<file path="config.mk">
export PLATFORM = asap7
export DESIGN_NAME = regblock_seq_ctrl
export DESIGN_NICKNAME = d
export VERILOG_FILES = /design/src/rtl/regblock_seq_ctrl.sv
export SDC_FILE = /design/constraint.sdc
export NUM_CORES = 1
export LEC_CHECK = 0
export BUFFER_PORTS_ARGS = -buffer_cell BUFx2_ASAP7_75t_R
export CORE_MARGIN = 1
export CORE_UTILIZATION = 40
export CORNER = BC
export DETAILED_ROUTE_END_ITERATION = 6
export PLACE_DENSITY_LB_ADDON = 0.12
export REMOVE_ABC_BUFFERS = 1
export SLEW_MARGIN = 20
export SYNTH_ARGS = -nofsm -noshare
export SYNTH_HDL_FRONTEND = slang
export SYNTH_SLANG_ARGS = --single-unit
</file>
<file path="constraint.sdc">
# times in ps, capacitances in fF
create_clock -name clk -period 145 [get_ports clk]
set_input_delay 7.25 -clock clk [delete_from_list [all_inputs] [get_ports clk]]
set_output_delay 7.25 -clock clk [all_outputs]
set_load 5 [all_outputs]
</file>
<file path="src/rtl/regblock_seq_ctrl.sv">
// regblock_seq_ctrl: serial IDLE->READ->EXEC->WB sequencer that decodes one instruction word and drives RegBlock.
// Build option: define RETIRE_CNT_EN to add the 16-bit wrapping retire_cnt output.

module regblock_seq_ctrl #(
  parameter int RWIDTH = 6,
  parameter int DWIDTH = 32,
  parameter int IMM_IN = 15
) (
  input  logic              clk,
  input  logic              rst_n,
  input  logic              instr_valid,
  output logic              instr_ready,
  input  logic [31:0]       instr,
  input  logic [DWIDTH-1:0] alu_result,
  output logic [RWIDTH-1:0] rs,
  output logic [RWIDTH-1:0] rt,
  output logic [RWIDTH-1:0] rd,
  output logic              we,
  output logic              muxsel1,
  output logic [IMM_IN-1:0] imm_in,
  output logic [3:0]        ALUopsel,
  output logic [DWIDTH-1:0] wd,
  output logic              done
`ifdef RETIRE_CNT_EN
  ,
  output logic [15:0]       retire_cnt
`endif
);

  typedef enum logic [1:0] {
    IDLE = 2'd0,
    READ = 2'd1,
    EXEC = 2'd2,
    WB   = 2'd3
  } state_e;

  localparam logic [3:0] OP_SPECIAL = 4'b1111;

  state_e            state_q, state_d;
  logic [RWIDTH-1:0] rs_q, rs_d;
  logic [RWIDTH-1:0] rt_q, rt_d;
  logic [RWIDTH-1:0] rd_q, rd_d;
  logic [IMM_IN-1:0] imm_q, imm_d;
  logic              muxsel1_q, muxsel1_d;
  logic [3:0]        aluop_q, aluop_d;
  logic [DWIDTH-1:0] wd_q, wd_d;
  logic              we_q, we_d;
  logic              done_q, done_d;
  logic              ldi_q, ldi_d;
  logic              nop_q, nop_d;

  // Next-state, decode on acceptance, write-back capture in EXEC.
  always_comb begin
    state_d   = state_q;
    rs_d      = rs_q;
    rt_d      = rt_q;
    rd_d      = rd_q;
    imm_d     = imm_q;
    muxsel1_d = muxsel1_q;
    aluop_d   = aluop_q;
    wd_d      = wd_q;
    ldi_d     = ldi_q;
    nop_d     = nop_q;
    we_d      = 1'b0;
    done_d    = 1'b0;
    case (state_q)
      IDLE: begin
        if (instr_valid) begin
          aluop_d   = instr[31:28];
          muxsel1_d = instr[27];
          rd_d      = instr[26:21];
          rs_d      = instr[20:15];
          rt_d      = instr[14:9];
          imm_d     = instr[IMM_IN-1:0];
          ldi_d     = (instr[31:28] == OP_SPECIAL) && instr[27];
          nop_d     = (instr[31:28] == OP_SPECIAL) && !instr[27];
          state_d   = READ;
        end else begin
          state_d   = IDLE;
        end
      end
      READ: state_d = EXEC;
      EXEC: begin
        if (ldi_q) begin
          wd_d = {{(DWIDTH-IMM_IN){1'b0}}, imm_q};
        end else begin
          wd_d = alu_result;
        end
        // we/done are registered, so they are raised on the edge entering WB.
        we_d    = !nop_q;
        done_d  = 1'b1;
        state_d = WB;
      end
      WB:      state_d = IDLE;
      default: state_d = IDLE;
    endcase
  end

  // State and output registers with asynchronous clear.
  always_ff @(posedge clk or negedge rst_n) begin
    if (!rst_n) begin
      state_q   <= IDLE;
      rs_q      <= {RWIDTH{1'b0}};
      rt_q      <= {RWIDTH{1'b0}};
      rd_q      <= {RWIDTH{1'b0}};
      imm_q     <= {IMM_IN{1'b0}};
      muxsel1_q <= 1'b0;
      aluop_q   <= 4'b1111;
      wd_q      <= {DWIDTH{1'b0}};
      we_q      <= 1'b0;
      done_q    <= 1'b0;
      ldi_q     <= 1'b0;
      nop_q     <= 1'b0;
    end else begin
      state_q   <= state_d;
      rs_q      <= rs_d;
      rt_q      <= rt_d;
      rd_q      <= rd_d;
      imm_q     <= imm_d;
      muxsel1_q <= muxsel1_d;
      aluop_q   <= aluop_d;
      wd_q      <= wd_d;
      we_q      <= we_d;
      done_q    <= done_d;
      ldi_q     <= ldi_d;
      nop_q     <= nop_d;
    end
  end

  assign instr_ready = (state_q == IDLE);
  assign rs          = rs_q;
  assign rt          = rt_q;
  assign rd          = rd_q;
  assign imm_in      = imm_q;
  assign muxsel1     = muxsel1_q;
  assign ALUopsel    = aluop_q;
  assign wd          = wd_q;
  assign we          = we_q;
  assign done        = done_q;

`ifdef RETIRE_CNT_EN
  logic [15:0] retire_cnt_q, retire_cnt_d;

  // Counter steps with the same edge that raises done, so it reads the new total during WB.
  always_comb begin
    if (done_d) begin
      retire_cnt_d = retire_cnt_q + 16'd1;
    end else begin
      retire_cnt_d = retire_cnt_q;
    end
  end

  // Retire counter register.
  always_ff @(posedge clk or negedge rst_n) begin
    if (!rst_n) begin
      retire_cnt_q <= 16'd0;
    end else begin
      retire_cnt_q <= retire_cnt_d;
    end
  end

  assign retire_cnt = retire_cnt_q;
`endif

endmodule

</file>
Word-level counts from Yosys, hierarchy flattened. Cells that the tools add are included.

Register bits after elaboration: 76. Input port bits: 67. Output and inout bits: 73. Word-level logic and storage cells: 27.

Equality and inequality tests: 4. Mux-type cells: 5. Reduce and logical (&&, ||, !) cells: 6.

Operators with widths (number): two-way mux 32 bit (1); case mux 2 bit (4 select lines) (1); == test 2 bit (second input constant) (2); == test 4 bit (second input constant) (1); two-way mux 1 bit (3); == test 2 x 1 -> 1 bit (second input constant) (1); logical AND 1 bit (2); zero test 1 bit (2); zero test 2 bit (1); AND reduction 2 bit (1).

Depth between registers and ports, before layout.
Word-level depth: 2. Depth in mapped cells: 5.

Least setup slack after synthesis. No wires, ideal clock.

Kind: register to register. From: register state_q[1]. To: register ldi_q. Data arrival time: 133.6 ps. Path slack: -3.3 ps. Stages on the path, launching flop included: 6. Cells stage by stage: DFFASRHQNx1 -> BUFx6f -> AND3x4 -> BUFx6f -> AND3x1 -> AO21x2.

Longest elaborated chain between the ends: 2.

RTL lines: start, declared (line 39) `state_e state_q, state_d;`; start signal, assigned (line 115) `state_q <= state_d;`; zero test 2 bit (line 66) `case (state_q)`; AND reduction 2 bit (no line); end signal, assigned (line 125) `ldi_q <= ldi_d;`; end, declared (line 49) `logic ldi_q, ldi_d;`.

No other way between the ends. A chain may end at the register's enable or synchronous reset.

Final worst setup path.
From: register state_q[1]. To: register wd_q[22] (netlist: wd[22]).

Longest elaborated chain between the ends: 1.

RTL lines: == test 2 bit (line 66); end signal, assigned (line 109) `wd_q <= {DWIDTH{1'b0}};`; end signal, assigned (line 122) `wd_q <= wd_d;`; end, declared (line 46) `logic [DWIDTH-1:0] wd_q, wd_d;`.

No other way between the ends.

==> results.md <==
- Status: finished with violations
- Failing checks: setup timing
- Final WS setup: -9.73 ps
- Internal: 2.85 mW
- Largest net degree at the start of global routing: 31
- Slew HR: 83.6%
- Final period util: 107%
- Antenna Violating Nets Remaining: 0
- Avg Cell Area, Syn: 0.142 sq um
- Global-route wire length before repair: 1.96 mm
- Reg clk slew, reported paths: 17 ps
- CTS tree: built
- Post-route DRC: 0
- Setup TNS Final: -367 ps
- RSZ-0062 raised after global routing: yes
- Count of pins over their slew limit: 0
- CP dominant cell by count: BUFx6f
- Register area: 26.5 sq um
- Fraction of layout cells with a size suffix above 1: 54.3%
- Sequential share of power: 28.8%
- Global Route Usage Sum: 9.06%
- M3 usage: 18.9%
- Crit path required time: 177 ps
- Min Clock Period, post-route: 155 ps
- Max Root-Sink Buffers: 2
- Type of the worst setup path: register to register
- WP data arrival: 187 ps
- Routed length per instance: 1.65 microns
- Slew @ Worst Pin: 52.5 ps
- Grt ovf: 0
- RePlAce Congestion: 0.534
- Clock Skews: 2.72 ps
- Hold/Removal Path Class: input port to register
- Pre-CTS setup slack: -11.0 ps
- Synth unique cells: 23
- Slowest-stage cell, CP: DFFASRHQNx1
- Drt total wl: 1.24 mm
- Number of hold violations in the final report: 0
- Comb pwr share: 57.0%
- Area contributors post-synth: DFFASRHQNx1 55%, AO21x1 8.7%, AND2x2 8.2%
- Max Fclk: 6.46 GHz
- Clock tree root driver cell: BUFx4
- Max stage delay on crit path: 59 ps
- Final net count: 736
- CTS buffer count: 9
- Synth area leader: DFFASRHQNx1
- Max IR drop VDD: 27.5 mV
- Seq/Total Area, Yosys: 55.0%
- PwrDens: 62000 nW/um^2
- Crit-path leading delay family: flip-flops
- Cell Chain, Critical Path: INVx2 -> NAND2x2 -> BUFx6f -> BUFx6f -> AO21x1
- Fill cell count: 642
- Die ar.: 168 sq um
- Die Wd: 13.0 microns
- Row count: 40
- Htree depth: 3
- Number of global-route vias before repair: 4343
- # diodes: 0
- Mapped Area: 48.2 sq um
- Area of the multi-input gates: 17.8 sq um
- Worst skew pair latency: 46 ps
- CTS Sinks: 70
- CP max FO: 5
- CP endpoint kind: register
- Core area: 118 sq um
- # setup viols final: 67
- Clock group share of total power: 14.2%
- GR Util M2: 18.3%
- Synth Register Bits: 70
- Area grow syn2layout: 59.9%
- I/O pin cnt: 140
- Post-Syn Instances: 340
- Synth top area share: 55.0%
- Synth warnings: 1
- Post-DP HPWL: 834 microns
- Die H: 13.0 microns
- P_leak: 41.0 nW
- Grt M4 use: 3.61%
- NetSw: 1.93 mW
- Initial DRC count: 78
- Port-buffer cells: 139
- Max Cap Viol: 0
- CP bufs+invs: 3
- First-pass DRT Iterations: 4
- Vias/cell: 5.74
- Initial Util: 40.9%
- Via count: 4329
- Top Usage Layer GRT: M3
- Sw Share: 40.4%
- Startpoint Class: register
[cell usage after synthesis, drive strengths merged]
master     instances
TIEHI              1
XOR2               1
DFFASRHQN         70
NOR2              14
AO21              50
OR2                3
INV               72
AO31               1
AND2              45
AND4              18
AND3               4
NAND3              1
OA21              17
NAND2              2
BUF               27
OR4               14
[sequential cells by signal (all words and copies together) (netlist names)]
name / cells
rs: 6
ldi_q: 1
nop_q: 1
wd: 32
rd: 6
we: 1
ALUopsel: 4
rt: 6
done: 1
imm_in: 9
state_q: 2
muxsel1: 1
[cell families (layout without fill, tap and decap cells)]
group / after synthesis / after routing / synth area share (%)
DFF: 70 / 70 / 55.0
xor gates and xnor gates: 1 / 1 / 0.333
buffers and inverters: 99 / 364 / 11.5
AOI/OAI and AO/OA: 68 / 68 / 13.2
and+or+nand+nor: 101 / 101 / 19.8
other: 1 / 70 / 0.0907
[cells in the final DEF (no fill, tap or decap), types with 2 or more instances in the layout]
cell / Yosys / final
TIEHIx1: 1 / 70
OR4x1: 14 / 14
AND2x2: 45 / 15
BUFx12: 0 / 4
OR2x2: 3 / 3
INVx1: 69 / 69
BUFx3: 7 / 12
AND2x4: 0 / 30
BUFx8: 0 / 3
NOR2x1: 14 / 14
AO21x1: 48 / 48
BUFx4f: 0 / 2
BUFx6f: 4 / 18
AO21x2: 2 / 2
BUFx4: 0 / 9
AND3x1: 3 / 3
AND4x1: 18 / 18
INVx2: 2 / 2
BUFx2: 16 / 243
OA21x2: 17 / 17
DFFASRHQNx1: 70 / 70
[cell type report]
type                            count  area share, %
Sequential cell                    70           34.4
Clock buffer                       16           3.08
Timing Repair Buffer              275           28.0
Tie cell                           70           3.97
Timing Repair inverter              1          0.132
Multi-Input combinational cell    170           23.1
Inverter                           72           4.22
Tap cell                           80           3.03
[final timing paths]
path / from / end / slack [ps] / cells past startpoint
min in group asynchronous: rst_n / rt[4] / 8 / 5
min reg2reg: nop_q / we / 42 / 1
max: state_q[1] / wd[22] / -10 / 5
min: instr_valid / muxsel1 / 3 / 4
max in group asynchronous: rst_n / ALUopsel[0] / 80 / 6
max reg2reg: state_q[1] / wd[22] / -10 / 5
[per-stage QoR]
stage | utilization [%] | hold WS, ps | total power [mW] | area [sq um] | std cells
2_1_floorplan | - | -18.5 | 3.09 | 48.9 | 382
3_3_place_gp | 54.2 | 11.6 | 3.84 | 63.8 | 622
3_5_place_dp | 54.2 | 11.5 | 3.86 | 63.8 | 622
4_1_cts | 64.1 | 2.45 | 4.74 | 75.5 | 754
5_1_grt | 65.5 | 1.68 | 4.93 | 77.1 | 754
6_report | 65.5 | 3.20 | 4.78 | 77.1 | 754
[power groups by stage]
stage                     clock, mW  sequential, mW  combinational, mW
after floorplan                   0            1.45               1.64
after global placement            0            1.40               2.44
after detailed placement          0            1.40               2.45
after CTS                     0.685            1.38               2.68
after global routing          0.706            1.39               2.83
final                         0.680            1.38               2.73
[routing by layer]
layer  vias up  part of all wire, %  wire [microns]
M7           -                    0               0
M2        2297                   34             418
M1        1649                    -               -
M4          91                   11             131
M3         292                   50             618
M6           0                    0               0
M5           0                  6.0              75
[worst register-to-register path, stage by stage, from the launching register on]
cell,delay (ps)
DFFASRHQNx1,59
INVx2,20
NAND2x2,15
BUFx6f,18
BUFx6f,15
AO21x1,15
[what timing repair did]
item | CTS | global route
cloned | 6 | 0
setup endpoints to repair | 67 | 67
setup buffers | 6 | 0
hold endpoints to repair | 122 | 0
gates resized for setup | 28 | 27
hold buffers | 104 | 0
pin swaps | 12 | 6
Note: power is estimated with default switching activity, not from simulation.
